File: src/rtl/crtc_host_bus_if.sv
// Request/response handshake plus MC6845 register-port pins for crtc_host_bus.
// Latency: none; this is a bundle of wires.
// Backpressure: REQ_READY from the slave gates REQ_VALID from the master.
interface crtc_host_bus_if;
  logic       REQ_VALID;
  logic       REQ_READY;
  logic       REQ_RW;
  logic [4:0] REQ_ADDR;
  logic [7:0] REQ_DATA;
  logic       RSP_VALID;
  logic [7:0] RSP_DATA;
  logic       BUSY;
  logic       CSn;
  logic       E;
  logic       RS;
  logic       RW;
  logic [7:0] D_OUT;
  logic       D_OE;
  logic [7:0] D_IN;

  // Bus initiator side: takes requests, drives the CRTC pins.
  modport slave (
    input  REQ_VALID, REQ_RW, REQ_ADDR, REQ_DATA, D_IN,
    output REQ_READY, RSP_VALID, RSP_DATA, BUSY,
    output CSn, E, RS, RW, D_OUT, D_OE
  );

  // Requester / CRTC side.
  modport master (
    output REQ_VALID, REQ_RW, REQ_ADDR, REQ_DATA, D_IN,
    input  REQ_READY, RSP_VALID, RSP_DATA, BUSY,
    input  CSn, E, RS, RW, D_OUT, D_OE
  );
endinterface

File: src/rtl/crtc_host_bus.sv
// Turns single register read/write requests into two-phase 6800-style MC6845 accesses.
// Latency: 2(2*E_HALF+1) cycles per request, 2*E_HALF+1 when the address phase is skipped.
// Backpressure: REQ_READY only in IDLE; no queueing, REQ_VALID while busy waits.
module crtc_host_bus #(
  parameter int unsigned E_HALF    = 2,
  parameter bit          SKIP_ADDR = 1'b1
) (
  input logic            CLK,
  input logic            RST,
  crtc_host_bus_if.slave bus
);

  typedef enum logic [2:0] {
    IDLE, A_SETUP, A_HIGH, A_HOLD, D_SETUP, D_HIGH, D_HOLD
  } state_t;

  localparam logic [3:0] CNT_LOAD = 4'(E_HALF - 1);

  state_t     state_q, state_d;
  logic [3:0] cnt_q, cnt_d;
  logic       rw_q, rw_d;
  logic [4:0] addr_q, addr_d;
  logic [7:0] data_q, data_d;
  logic [4:0] last_addr_q, last_addr_d;
  logic       last_vld_q, last_vld_d;

  logic       ready_q, ready_d;
  logic       busy_q, busy_d;
  logic       rsp_valid_q, rsp_valid_d;
  logic [7:0] rsp_data_q, rsp_data_d;
  logic       csn_q, csn_d;
  logic       e_q, e_d;
  logic       rs_q, rs_d;
  logic       rw_out_q, rw_out_d;
  logic       d_oe_q, d_oe_d;
  logic [7:0] d_out_q, d_out_d;

  logic       a_phase, d_phase;

  // Sequencer: accept, time SETUP/HIGH with the down-counter, capture read data.
  always_comb begin
    state_d     = state_q;
    cnt_d       = cnt_q;
    rw_d        = rw_q;
    addr_d      = addr_q;
    data_d      = data_q;
    last_addr_d = last_addr_q;
    last_vld_d  = last_vld_q;
    rsp_valid_d = 1'b0;
    rsp_data_d  = rsp_data_q;
    case (state_q)
      IDLE: begin
        if (bus.REQ_VALID && ready_q) begin
          rw_d   = bus.REQ_RW;
          addr_d = bus.REQ_ADDR;
          data_d = bus.REQ_DATA;
          cnt_d  = CNT_LOAD;
          if (SKIP_ADDR && last_vld_q && (bus.REQ_ADDR == last_addr_q)) state_d = D_SETUP;
          else                                                          state_d = A_SETUP;
        end
      end
      A_SETUP, A_HIGH, D_SETUP: begin
        if (cnt_q == 4'd0) begin
          cnt_d = CNT_LOAD;
          case (state_q)
            A_SETUP: state_d = A_HIGH;
            A_HIGH:  state_d = A_HOLD;
            default: state_d = D_HIGH;
          endcase
        end else begin
          cnt_d = cnt_q - 4'd1;
        end
      end
      A_HOLD: begin
        last_addr_d = addr_q;
        last_vld_d  = 1'b1;
        cnt_d       = CNT_LOAD;
        state_d     = D_SETUP;
      end
      D_HIGH: begin
        if (cnt_q == 4'd0) begin
          state_d = D_HOLD;
          if (rw_q) begin
            rsp_valid_d = 1'b1;
            rsp_data_d  = bus.D_IN;
          end
        end else begin
          cnt_d = cnt_q - 4'd1;
        end
      end
      D_HOLD:  state_d = IDLE;
      default: state_d = IDLE;
    endcase
  end

  // Pin values for the coming cycle, decoded from the next state so every pin is a flop.
  always_comb begin
    a_phase  = (state_d == A_SETUP) || (state_d == A_HIGH) || (state_d == A_HOLD);
    d_phase  = (state_d == D_SETUP) || (state_d == D_HIGH) || (state_d == D_HOLD);
    ready_d  = (state_d == IDLE);
    busy_d   = !ready_d;
    csn_d    = (state_d == IDLE);
    e_d      = (state_d == A_HIGH) || (state_d == D_HIGH);
    rs_d     = d_phase;
    rw_out_d = d_phase ? rw_d : !a_phase;
    d_oe_d   = a_phase || (d_phase && !rw_d);
    d_out_d  = 8'h00;
    if (a_phase)              d_out_d = {3'b000, addr_d};
    else if (d_phase && !rw_d) d_out_d = data_d;
  end

  // State and registered pins; reset drops E at once and abandons any partial access.
  always_ff @(posedge CLK) begin
    if (RST) begin
      state_q     <= IDLE;
      cnt_q       <= 4'd0;
      rw_q        <= 1'b0;
      addr_q      <= 5'd0;
      data_q      <= 8'h00;
      last_addr_q <= 5'd0;
      last_vld_q  <= 1'b0;
      ready_q     <= 1'b1;
      busy_q      <= 1'b0;
      rsp_valid_q <= 1'b0;
      rsp_data_q  <= 8'h00;
      csn_q       <= 1'b1;
      e_q         <= 1'b0;
      rs_q        <= 1'b0;
      rw_out_q    <= 1'b1;
      d_oe_q      <= 1'b0;
      d_out_q     <= 8'h00;
    end else begin
      state_q     <= state_d;
      cnt_q       <= cnt_d;
      rw_q        <= rw_d;
      addr_q      <= addr_d;
      data_q      <= data_d;
      last_addr_q <= last_addr_d;
      last_vld_q  <= last_vld_d;
      ready_q     <= ready_d;
      busy_q      <= busy_d;
      rsp_valid_q <= rsp_valid_d;
      rsp_data_q  <= rsp_data_d;
      csn_q       <= csn_d;
      e_q         <= e_d;
      rs_q        <= rs_d;
      rw_out_q    <= rw_out_d;
      d_oe_q      <= d_oe_d;
      d_out_q     <= d_out_d;
    end
  end

  assign bus.REQ_READY = ready_q;
  assign bus.BUSY      = busy_q;
  assign bus.RSP_VALID = rsp_valid_q;
  assign bus.RSP_DATA  = rsp_data_q;
  assign bus.CSn       = csn_q;
  assign bus.E         = e_q;
  assign bus.RS        = rs_q;
  assign bus.RW        = rw_out_q;
  assign bus.D_OE      = d_oe_q;
  assign bus.D_OUT     = d_out_q;

endmodule

File: src/flat_wrapper.sv
// flat-port wrapper written by rule: the top's interface ports become plain ports
module crtc_host_bus_flat 
#(
  parameter int unsigned E_HALF    = 2,
  parameter bit          SKIP_ADDR = 1'b1
)
  (CLK, RST, bus_REQ_VALID, bus_REQ_RW, bus_REQ_ADDR, bus_REQ_DATA, bus_D_IN, bus_REQ_READY, bus_RSP_VALID, bus_RSP_DATA, bus_BUSY, bus_CSn, bus_E, bus_RS, bus_RW, bus_D_OUT, bus_D_OE);
  crtc_host_bus_if bus_i ();
  input logic CLK;
  input logic RST;
  input wire logic [$bits(bus_i.REQ_VALID)-1:0] bus_REQ_VALID;
  input wire logic [$bits(bus_i.REQ_RW)-1:0] bus_REQ_RW;
  input wire logic [$bits(bus_i.REQ_ADDR)-1:0] bus_REQ_ADDR;
  input wire logic [$bits(bus_i.REQ_DATA)-1:0] bus_REQ_DATA;
  input wire logic [$bits(bus_i.D_IN)-1:0] bus_D_IN;
  output wire logic [$bits(bus_i.REQ_READY)-1:0] bus_REQ_READY;
  output wire logic [$bits(bus_i.RSP_VALID)-1:0] bus_RSP_VALID;
  output wire logic [$bits(bus_i.RSP_DATA)-1:0] bus_RSP_DATA;
  output wire logic [$bits(bus_i.BUSY)-1:0] bus_BUSY;
  output wire logic [$bits(bus_i.CSn)-1:0] bus_CSn;
  output wire logic [$bits(bus_i.E)-1:0] bus_E;
  output wire logic [$bits(bus_i.RS)-1:0] bus_RS;
  output wire logic [$bits(bus_i.RW)-1:0] bus_RW;
  output wire logic [$bits(bus_i.D_OUT)-1:0] bus_D_OUT;
  output wire logic [$bits(bus_i.D_OE)-1:0] bus_D_OE;
  assign bus_i.REQ_VALID = bus_REQ_VALID;
  assign bus_i.REQ_RW = bus_REQ_RW;
  assign bus_i.REQ_ADDR = bus_REQ_ADDR;
  assign bus_i.REQ_DATA = bus_REQ_DATA;
  assign bus_i.D_IN = bus_D_IN;
  assign bus_REQ_READY = bus_i.REQ_READY;
  assign bus_RSP_VALID = bus_i.RSP_VALID;
  assign bus_RSP_DATA = bus_i.RSP_DATA;
  assign bus_BUSY = bus_i.BUSY;
  assign bus_CSn = bus_i.CSn;
  assign bus_E = bus_i.E;
  assign bus_RS = bus_i.RS;
  assign bus_RW = bus_i.RW;
  assign bus_D_OUT = bus_i.D_OUT;
  assign bus_D_OE = bus_i.D_OE;
  crtc_host_bus #(.E_HALF(E_HALF), .SKIP_ADDR(SKIP_ADDR)) u_core (.CLK(CLK), .RST(RST), .bus(bus_i));
endmodule
File: config.mk
export PLATFORM = ihp-sg13g2
export DESIGN_NAME = crtc_host_bus_flat
export DESIGN_NICKNAME = d
export VERILOG_FILES = /design/src/rtl/crtc_host_bus_if.sv /design/src/rtl/crtc_host_bus.sv /design/src/flat_wrapper.sv
export SDC_FILE = /design/constraint.sdc
export NUM_CORES = 1
export LEC_CHECK = 0
export BUFFER_PORTS_ARGS = -buffer_cell sg13g2_buf_2
export CAP_MARGIN = 40
export CORE_MARGIN = 24
export CORE_UTILIZATION = 49
export DETAILED_ROUTE_END_ITERATION = 12
export PLACE_DENSITY_LB_ADDON = 0.08
export SYNTH_ARGS = -nofsm -noshare
export SYNTH_HDL_FRONTEND = slang
export SYNTH_SLANG_ARGS = --single-unit
File: constraint.sdc
create_clock -name CLK -period 1.25 [get_ports CLK]
set_clock_uncertainty 0.05 [all_clocks]
set_input_delay 0 -clock CLK [delete_from_list [all_inputs] [get_ports CLK]]
set_output_delay 0 -clock CLK [all_outputs]
set_load 0.1 [all_outputs]
# Word-level counts from Yosys, hierarchy flattened
# Index checks and enable logic that the tools add are counted.
[word_totals]
regBits = 50
in_bits = 25
output_inout_bits = 24
word_cells = 76
[op_classes]
add_sub_neg = 1
eq_ne = 14
mux = 20
bitwise = 3
reduce_logical = 21
[op_table]
columns = ["op", "n"]
rows = [
  ["5-bit two-way mux", 4],
  ["8-bit two-way mux", 2],
  ["4-bit case mux with 4 select lines", 1],
  ["3-bit == test (second input constant)", 5],
  ["3-bit by 2-bit == test with 1-bit output (second input constant)", 4],
  ["3-bit two-way mux", 4],
  ["4-bit two-way mux", 3],
  ["3-bit case mux with 4 select lines", 1],
  ["3-bit OR reduction", 3],
  ["3-bit by 1-bit == test with 1-bit output (second input constant)", 2],
  ["3-bit zero test", 2],
  ["1-bit logical OR", 6],
  ["3-bit case mux with 2 select lines", 1],
  ["3-bit AND reduction", 2],
  ["5-bit == test", 1],
  ["4-bit zero test", 1],
  ["1-bit two-way mux", 4],
  ["4-bit nonzero test", 1],
  ["4-bit by 1-bit subtractor with 4-bit output (second input constant)", 1],
  ["1-bit logical AND", 3],
  ["1-bit zero test", 3],
  ["1-bit inverter", 3],
  ["2-bit by 1-bit != test with 1-bit output (second input constant)", 1],
  ["2-bit != test (second input constant)", 1],
]

# Longest topological paths before layout
# Gate-level depths: netlist (run 1).
[depth]
word_depth = 11
mapped_depth = 8
depth_no_buf = 5

# Least setup slack after synthesis (run 1)
# Ideal clock, no wire load.
[synth_path]
path_type = "reg2reg"
start = "register u_core.state_q[2]"
end = "register u_core.d_out_q[0], in the netlist u_core.bus.D_OUT[0]"
setup_time_ns = 0.128
path_stages_with_launch = 7
required_time_ns = 1.072
path_slack_ns = -0.245
n_path_buf = 1
t_arrival_ns = 1.317
synth_period_minus_slack_ns = 1.495
path_cell_list = "dfrbpq_1 > or3_1 > nor2_2 > mux2_1 > or2_1 > buf_2 > o21ai_1"
[synth_between]
elab_chain_cells = 10
elab_cells_between_ends = 29
classes_between = "eq/ne (11); mux (10); reduce/logical (8)"
[synth_rtl]
columns = ["element", "line", "source"]
rows = [
  ["start: declaration", "crtc_host_bus.sv:19", "state_t state_q, state_d;"],
  ["start signal: assignment", "crtc_host_bus.sv:133", "state_q <= state_d;"],
  ["3-bit by 2-bit == test with 1-bit output or 3-bit by 1-bit == test with 1-bit output (tied branches)", "crtc_host_bus.sv:51, crtc_host_bus.sv:65", ""],
  ["3-bit case mux with 2 select lines", "crtc_host_bus.sv:65", "case (state_q)"],
  ["3-bit two-way mux", "crtc_host_bus.sv:63", "if (cnt_q == 4'd0) begin"],
  ["3-bit case mux with 4 select lines", "crtc_host_bus.sv:51", "case (state_q)"],
  ["3-bit == test", "crtc_host_bus.sv:99", "d_phase = (state_d == D_SETUP) || (state_d == D_HIGH) || (state_d == D_HOLD);"],
  ["1-bit logical OR (2 in series)", "crtc_host_bus.sv:99", ""],
  ["1-bit logical AND", "crtc_host_bus.sv:109", "else if (d_phase && !rw_d) d_out_d = data_d;"],
  ["5-bit two-way mux", "crtc_host_bus.sv:109", ""],
  ["5-bit two-way mux (*)", "crtc_host_bus.sv:108", "if (a_phase) d_out_d = {3'b000, addr_d};"],
  ["end signal: assignment", "crtc_host_bus.sv:149", "d_out_q <= d_out_d;"],
  ["end: declaration", "crtc_host_bus.sv:36", "logic [7:0] d_out_q, d_out_d;"],
]
# Every way passes the cells marked *; elsewhere a longest branch is shown, timed or not.
# A chain may end at the register's enable or synchronous reset.

# Worst setup path after layout (run 1)
[layout_path]
start = "register u_core.state_q[2]"
end = "register u_core.d_out_q[6], in the netlist u_core.bus.D_OUT[6]"
[layout_between]
elab_chain_cells = 10
elab_cells_between_ends = 28
classes_between = "eq/ne (11); mux (7); bitwise (1); reduce/logical (9)"
[layout_rtl]
columns = ["element", "line"]
rows = [
  ["3-bit by 2-bit == test with 1-bit output or 3-bit by 1-bit == test with 1-bit output (tied branches)", "crtc_host_bus.sv:51, crtc_host_bus.sv:65"],
  ["3-bit case mux with 2 select lines", "crtc_host_bus.sv:65"],
  ["3-bit two-way mux", "crtc_host_bus.sv:63"],
  ["3-bit case mux with 4 select lines", "crtc_host_bus.sv:51"],
  ["3-bit == test", "crtc_host_bus.sv:99"],
  ["1-bit logical OR (2 in series)", "crtc_host_bus.sv:99"],
  ["1-bit logical AND", "crtc_host_bus.sv:109"],
  ["1-bit inverter (no source line)", "--"],
  ["3-bit OR reduction (no source line)", "--"],
]
# Several ways; a longest one is shown, not always the timed one.

==> results of run 1 <==
## layer usage
layer	up-vias	global-route usage (%)	wire length (um)
Metal2	758	13.52	4122
Metal5	-	0	0
Metal3	20	8.161	3215
Metal1	999	-	-
Metal4	0	0.3078	151
## flip-flops by register name, indices dropped and copies added, names as in the netlist
| register | count |
|---|---|
| u_core.last_vld_q | 1 |
| u_core.bus.RSP_VALID | 1 |
| u_core.cnt_q | 4 |
| u_core.last_addr_q | 5 |
| u_core.bus.RW | 1 |
| u_core.bus.D_OE | 1 |
| u_core.bus.BUSY | 1 |
| u_core.addr_q | 5 |
| u_core.state_q | 3 |
| u_core.bus.CSn | 1 |
| u_core.rw_q | 1 |
| u_core.bus.E | 1 |
| u_core.bus.RSP_DATA | 8 |
| u_core.bus.D_OUT | 8 |
| u_core.data_q | 8 |
## layout by cell type, fill, tap and decap left out, types with 10 or more instances in the layout
| master | n |
|---|---|
| dfrbpq_1 | 47 |
| inv_1 | 19 |
| buf_2 | 52 |
| tiehi | 49 |
| dlygate4sd3_1 | 18 |
| o21ai_1 | 11 |
| nand2_1 | 28 |
| a21oi_1 | 19 |
| buf_4 | 11 |
| and2_1 | 15 |
| mux2_1 | 16 |
| nand2b_1 | 10 |
| buf_1 | 25 |
## stage by stage
stage          TNS (ns)  cells  utilization (%)  worst slack [ns]  hold slack, ns
2_1_floorplan   -0.5965    264                -          -0.07759        0.009408
3_3_place_gp          0    326            62.56           0.05809          0.1184
3_5_place_dp          0    326            62.56           0.03556          0.1207
4_1_cts               0    359            68.19           0.02189        0.001460
5_1_grt        -0.05466    368            69.68          -0.02244        0.005427
6_report              0    368            69.68           0.05461         0.01227
## path summary, 6_finish.rpt
kind                    endpoint  slack (ns)  cells after the start
min             u_core.addr_q[4]        0.01                      3
max reg2reg  u_core.bus.D_OUT[6]        0.05                      7
max          u_core.bus.D_OUT[6]        0.05                      7
min reg2reg      u_core.cnt_q[3]        0.26                      2
## report_power, final
group          internal (mW)  switching (mW)  total (mW)
Combinational          0.590           0.861        1.45
Sequential              2.43          0.0656        2.50
Clock                  0.282           0.341       0.624
Total                   3.30            1.27        4.57
## layout make-up
| class | instances | share of cell area, % |
|---|---|---|
| Sequential cell | 49 | 43.51 |
| Multi-Input combinational cell | 144 | 27.72 |
| Timing Repair Buffer | 98 | 18.10 |
| Tie cell | 49 | 6.437 |
| Clock buffer | 9 | 2.365 |
| Inverter | 12 | 1.182 |
| Clock inverter | 7 | 0.6897 |
## worst max-delay path, cell delays in order, from the launching register on
cell and delay [ns]:
dfrbpq_2 0.19, buf_1 0.16, nand3b_1 0.16, o21ai_1 0.08, a21oi_1 0.08, or2_2 0.19, buf_1 0.11, nor2b_1 0.06
## cell families after synthesis
kind of cell / synth area share, %
AND/OR/NAND/NOR: 18.60
multiplexers: 8.078
XOR/XNOR: 2.841
flip-flops: 58.72
buffers and inverters: 4.305
AO/OA/AOI/OAI: 7.278
other: 0.1775
## repair_timing
item	4_1_cts	5_1_grt
hold buffers	17	1
resized for setup	0	6
endpoints found under the hold margin	22	1
setup endpoints to repair	0	19
setup buffers	0	8
==> impl_metrics.json, run 1 <==
{
  "synth_top_cell_area_share_pct": 58.72,
  "netlist-cell-type-count": 31,
  "die_h_um": 139.3,
  "ys_top_cells_by_count": "dfrbpq_1, nand2_1, a21oi_1",
  "grt_pass1_wl_mm": 11.51,
  "wire_per_inst_um": 20.35,
  "n_tap_cell": 0,
  "path_class": "flip-flop to flip-flop",
  "finalSetupViolations": 0,
  "holdCritStartpoint": "bus_REQ_ADDR[4]",
  "slew_viol_final": 0,
  "io_buffers": 48,
  "relSlewSlack_pct": 91.11,
  "placed_area_um2": 4961,
  "crit_start": "u_core.state_q[2]",
  "start_util_pct": 51.56,
  "syn_area_per_cell_um2": 18.93,
  "regArea_um2": 2404,
  "overflow": 0,
  "cp-end-kind": "flip-flop",
  "row_count": 23,
  "fin_area_um2": 5525,
  "clock_latency_ns": 0.23,
  "ys_ff_latch": 49,
  "tightest_slew_ns": 0.2229,
  "hp-class": "input pin to flip-flop",
  "core_um2": 7929,
  "antenna_found_initial": 0,
  "drtIter0Drc": 91,
  "ys_top_cells_by_area": "dfrbpq_1, mux2_1, nand2_1, a21oi_1, and2_1",
  "via_per_inst": 4.829,
  "ys_seq_area_share_pct": 58.72,
  "final_nets": 388,
  "die_area_um2": 19410,
  "n_fill_cell": 400,
  "yosys_most_used_dff": "dfrbpq_1",
  "clk_path_buf_depth": 2,
  "synth_top_area_cell": "dfrbpq_1",
  "power.density_nw_per_um2": 827.4,
  "drv_cap": 0,
  "netlist_area_um2": 4088,
  "grt_start_max_net_pins": 9,
  "hold_viol_final": 0,
  "fmax_mhz": 836.5,
  "cp.arrival_ns": 1.25,
  "clkSinkCount": 49,
  "drive_gt1_share_pct": 21.20,
  "diodes": 0,
  "multiInputGateArea_um2": 1531,
  "vias": 1777,
  "drv_fanout": 0,
  "detail-route-antenna-nets": 0,
  "cp_max_fo": 8,
  "cp.required_ns": 1.31,
  "grt_usage_pct": 5.333,
  "cp-start-kind": "flip-flop",
  "die_w_um": 139.3,
  "r2r_start": "u_core.state_q[2]",
  "grt_pass1_vias": 1819,
  "synth.most_common_cell": "dfrbpq_1",
  "area_growth_pct": 35.15,
  "post-route-min-period_ns": 1.195,
  "cts_tree": "done",
  "timing.final.crit_share_pct": 95.63,
  "drc": 0,
  "syn-instance-count": 216,
  "h-tree-depth": 3,
  "cts-root-buf": "buf_4",
  "ios": 49,
  "leakage_nw": 177.9,
  "routabilityCongestion": 0.5117,
  "clkTransAtPathRegs_ns": 0.05,
  "total_power_mw": 4.571,
  "outcome": "finished, final reports clean",
  "drt_first_pass_iters": 4,
  "yosysWarnings": 1,
  "cts-buffers-inserted": 9,
  "wl_mm": 7.488,
  "post-dp-hpwl_mm": 5.567,
  "ir_worst_vdd_uv": 6897
}
No activity file was read; power rests on OpenSTA's default activity.
==> run 2: changes to the inputs <==
Settings changed: CORE_UTILIZATION 49 to 30, REMOVE_ABC_BUFFERS from default to 1.
==> run 2 against run 1 <==
Compared with the run above:
- sequential share of layout area rose by 0.53 points
- flip-flop and latch count unchanged
- clock power increased by 3.2%
- setup slack better by 0.012 ns
- count of clock-buffer cells in the layout did not move
- utilization decreased by 28 points
- global-route usage shrank 1.3 points
- sequential power about the same
- first-iteration DRC count shrank 42%
- highest routed layer unchanged
==> impl_metrics.json, run 2 (synthesis results as in run 1) <==
{
  "final_cell_mix": "buf_2, dfrbpq_1, tiehi",
  "cp-end-kind": "flip-flop",
  "ir_worst_vdd_uv": 7726,
  "setup_slack_ns": 0.06696,
  "path_class": "flip-flop to flip-flop",
  "fmax_mhz": 845.3,
  "cts_tree": "done",
  "finalSetupViolations": 0,
  "detail-route-antenna-nets": 0,
  "h-tree-depth": 3,
  "wl_metal4_um": 74,
  "vias": 1708,
  "tightest_slew_ns": 0.2251,
  "antenna_found_initial": 0,
  "outcome": "finished, final reports clean",
  "io_buffers": 48,
  "fin_util_pct": 41.21,
  "final_nets": 378,
  "power.density_nw_per_um2": 832.7,
  "slowest_delay_ns": 0.22,
  "rsz0062_at_grt": "true",
  "die_area_um2": 27140,
  "cp_top_family": "simple AND/OR/NAND/NOR gates",
  "timing.final.crit_share_pct": 94.64,
  "cp_max_fo": 8,
  "drv_fanout": 0,
  "n_tap_cell": 0,
  "grt_pass1_vias": 1887,
  "post-dp-hpwl_mm": 5.959,
  "total_power_mw": 4.538,
  "start_util_pct": 30.91,
  "ios": 49,
  "grt_pass1_wl_mm": 11.92,
  "drc": 0,
  "routabilityCongestion": 0.4674,
  "relSlewSlack_pct": 91.02,
  "overflow": 0,
  "metal3_length_mm": 3.363,
  "drv_cap": 0,
  "clkSinkCount": 49,
  "path_buf_inv": 0,
  "cts-buffers-inserted": 9,
  "core_um2": 13230,
  "hp-class": "input pin to flip-flop",
  "grt_start_max_net_pins": 9,
  "die_h_um": 164.7,
  "leakage_nw": 505.1,
  "drive_gt1_share_pct": 21.51,
  "cp-start-kind": "flip-flop",
  "fin_cells": 358,
  "wl_mm": 7.605,
  "cp.arrival_ns": 1.23,
  "place_ws_ns": 0.01782,
  "layout_commonest_cell": "buf_2",
  "cp.required_ns": 1.30,
  "area_growth_pct": 33.33,
  "drtIter0Drc": 53,
  "clock_latency_ns": 0.23,
  "wire_per_inst_um": 21.24,
  "via_per_inst": 4.771,
  "metal2_length_mm": 4.167,
  "hold_viol_final": 0,
  "diodes": 0,
  "slowest_stage": "or2_2",
  "post-route-min-period_ns": 1.183,
  "grt_usage_pct": 4.051,
  "place_inst": 322,
  "slew_viol_final": 0,
  "cts-root-buf": "buf_4",
  "cp_cell_sequence": "or3_1 > nor4_1 > a21oi_1 > or2_2 > o21ai_1",
  "drt_first_pass_iters": 4,
  "clk_path_buf_depth": 2,
  "row_count": 30,
  "die_w_um": 164.7,
  "clkTransAtPathRegs_ns": 0.05
}
[run 2: cell count changes in the layout (fill, tap and decap cells not counted)]
| cell | previous run | this run |
|---|---|---|
| dlygate4sd3_1 | 18 | 19 |
| buf_1 | 25 | 12 |
| nor4_2 | 3 | 2 |
| dfrbpq_2 | 2 | 0 |
| buf_2 | 52 | 54 |
| dfrbpq_1 | 47 | 49 |
| nor4_1 | 1 | 2 |
[run 2: path summary, 6_finish.rpt]
path | from | to | slack [ns] | cells past startpoint
setup / recovery | u_core.state_q[1] | u_core.bus.D_OUT[2] | 0.07 | 5
setup reg to reg | u_core.state_q[1] | u_core.bus.D_OUT[2] | 0.07 | 5
hold reg to reg | u_core.bus.RSP_DATA[3] | u_core.bus.RSP_DATA[3] | 0.25 | 2
hold / removal | bus_REQ_ADDR[0] | u_core.addr_q[0] | 0.02 | 3
[run 2: layout make-up]
cell class	count	area, um^2
fillers	859	7777
clock inverters	7	38.10
flip-flops and latches	49	2400
inverters	12	65.32
multi-input cells	144	1520
clock buffers	9	130.6
tie cells	49	355.6
repair buffers	88	939.9
[run 2: report_power, final]
part / total, mW / switching, mW / internal (mW)
Clock: 0.644 / 0.361 / 0.283
Sequential: 2.48 / 0.0583 / 2.43
Combinational: 1.41 / 0.851 / 0.559
Total: 4.54 / 1.27 / 3.27
[run 2: what timing repair did]
| action | in CTS | in global routing |
|---|---|---|
| endpoints found under the hold margin | 26 | 1 |
| setup buffers | 0 | 1 |
| gates resized for setup | 0 | 7 |
| setup endpoints to repair | 0 | 16 |
| hold buffers | 18 | 1 |
[run 2: through the flow]
step	setup TNS, ns	instance area (um^2)	hold WS, ns
global route	-0.005436	5450	0.005707
CTS	0	5398	0.0009479
finish	0	5450	0.01832
global placement	0	4935	0.1195
detailed placement	0	4935	0.1248
floorplan	-15.82	4326	0.002717
[run 2: tightest hold or removal path: cells and delay by family]
family	cells	cell delay, ns
buf+inv	1	0.07
mux	1	0.12
simple gates	1	0.08
[run 2: per-layer routing]
metal / up-vias / track usage, % / share of wire, %
Metal1: 979 / - / -
Metal5: - / 0 / 0
Metal3: 13 / 6.628 / 44
Metal2: 716 / 9.939 / 55
Metal4: 0 / 0 / 0.97
==> run 3: changes to the inputs <==
Clock period 1.25 ns to 0.97 ns, I/O delays scaled along.
==> run 3 against run 2 <==
Compared with the run above:
- the flow now finishes with violations (hold timing, setup timing)
- global-route usage grew 0.10 points
- design area up 9.8%
- wire length rose by 4.5%
- critical path depth is 2 higher
- sequential power is 29% higher
- die area unchanged
- setup slack got worse by 0.25 ns
- count of clock-buffer cells in the layout stayed put
- flip-flop and latch count stayed put
- cell count up 9.5%
- utilization grew 4.0 points
- non-clock buffer count up 34
- largest cell class unchanged
==> impl_metrics.json, run 3 (synthesis results as in run 1) <==
{
  "fmax_mhz": 864.1,
  "finalSetupViolations": 43,
  "row_count": 30,
  "clock_latency_ns": 0.23,
  "grt_pass1_wl_mm": 12.33,
  "cp-end-kind": "flip-flop",
  "ios": 49,
  "relSlewSlack_pct": 91.14,
  "power.density_nw_per_um2": 1042,
  "layout_commonest_cell": "buf_2",
  "slowest_stage": "or3_1",
  "final_nets": 412,
  "n_fill_cell": 829,
  "hold_buffers": 17,
  "metal3_length_mm": 3.510,
  "slew_viol_final": 0,
  "placed_area_um2": 5166,
  "drt_first_pass_iters": 4,
  "cp.arrival_ns": 1.21,
  "routabilityCongestion": 0.4692,
  "wl_metal4_um": 105,
  "cp_cell_sequence": "or3_1 > nor2_2 > buf_2 > buf_8 > mux2_1 > nand2_1 > o21ai_1",
  "via_per_inst": 4.612,
  "setup_slack_ns": -0.1873,
  "final_cell_mix": "buf_2, tiehi, dfrbpq_1",
  "h-tree-depth": 3,
  "clkSinkCount": 49,
  "path_class": "flip-flop to flip-flop",
  "fin_area_um2": 5986,
  "violations": "hold timing, setup timing",
  "die_area_um2": 27140,
  "cp_top_family": "simple AND/OR/NAND/NOR gates",
  "vias": 1808,
  "die_w_um": 164.7,
  "post-route-min-period_ns": 1.157,
  "ir_worst_vdd_uv": 11750,
  "n_tap_cell": 0,
  "cts_tree": "done",
  "io_buffers": 48,
  "grt_usage_pct": 4.151,
  "wl_mm": 7.947,
  "whs_ns": -0.005832,
  "clk_path_buf_depth": 2,
  "cp.required_ns": 1.02,
  "leakage_nw": 481.4,
  "cp_max_fo": 6,
  "detail-route-antenna-nets": 0,
  "outcome": "finished with violations",
  "drv_cap": 0,
  "cts-root-buf": "buf_4",
  "cts-buffers-inserted": 9,
  "die_h_um": 164.7,
  "rsz0062_at_grt": "true",
  "wire_per_inst_um": 20.27,
  "setup_tns_ns": -4.161,
  "overflow": 0,
  "grt_start_max_net_pins": 9,
  "drc": 0,
  "path_buf_inv": 2,
  "grt_pass1_vias": 2001,
  "area_growth_pct": 46.43,
  "core_um2": 13230,
  "clkTransAtPathRegs_ns": 0.05,
  "diodes": 0,
  "cp-start-kind": "flip-flop",
  "total_power_mw": 6.238,
  "drv_fanout": 0,
  "hold_viol_final": 1,
  "timing.final.crit_share_pct": 119.3,
  "post-dp-hpwl_mm": 6.021,
  "drive_gt1_share_pct": 30.36,
  "hp-class": "input pin to flip-flop",
  "drtIter0Drc": 51,
  "slowest_delay_ns": 0.19,
  "antenna_found_initial": 0,
  "metal2_length_mm": 4.331,
  "tightest_slew_ns": 0.2221,
  "start_util_pct": 30.91
}
-- run 3: cell types whose count changed in the layout (fill, tap and decap cells not counted), sizes merged --
cell / before / now
buf: 78 / 114
dlygate4sd3: 19 / 17
-- run 3: area by class of cell --
class / instances / area [um^2] / share of cell area [%]
clock inverters: 7 / 38.10 / 0.6366
tie cells: 49 / 355.6 / 5.941
repair buffers: 122 / 1339 / 22.37
clock buffers: 9 / 130.6 / 2.182
multi-input cells: 144 / 1649 / 27.55
flip-flops and latches: 49 / 2406 / 40.19
inverters: 12 / 67.13 / 1.122
-- run 3: through the flow --
step / setup WS, ns / cells / utilization, %
floorplan: -1.001 / 254 / -
global placement: -0.1557 / 350 / 39.05
detailed placement: -0.2288 / 350 / 39.05
CTS: -0.1968 / 392 / 44.61
global route: -0.2611 / 392 / 45.25
finish: -0.1873 / 392 / 45.25
-- run 3: worst register-to-register path, delay by kind of cell (launching register included) --
family / cells / stage delay [ns]
buffers and inverters: 2 / 0.22
AND/OR/NAND/NOR: 3 / 0.35
AO/OA/AOI/OAI: 1 / 0.11
flip-flops: 1 / 0.18
multiplexers: 1 / 0.10
-- run 3: final timing paths --
kind	startpoint	cells past startpoint	endpoint	slack (ns)
max	u_core.state_q[1]	7	u_core.bus.D_OUT[4]	-0.19
min	bus_REQ_DATA[4]	4	u_core.data_q[4]	-0.006
max reg2reg	u_core.state_q[1]	7	u_core.bus.D_OUT[4]	-0.19
min reg2reg	u_core.data_q[6]	2	u_core.data_q[6]	0.25
-- run 3: layer usage --
layer	global-route usage [%]	part of all wire, %
Metal5	0	0
Metal3	6.799	44
Metal2	10.18	54
Metal4	0	1.3
-- run 3: report_power, final --
part | switching (mW) | internal, mW | total [mW]
Sequential | 0.0681 | 3.13 | 3.20
Combinational | 1.23 | 0.987 | 2.21
Clock | 0.461 | 0.364 | 0.826
-- run 3: timing repair --
item / in CTS / in global routing
gates resized for setup: 35 / 25
endpoints found under the hold margin: 24 / 1
endpoints found under the setup margin: 44 / 49
setup buffers: 10 / 3
pin swaps: 26 / 19
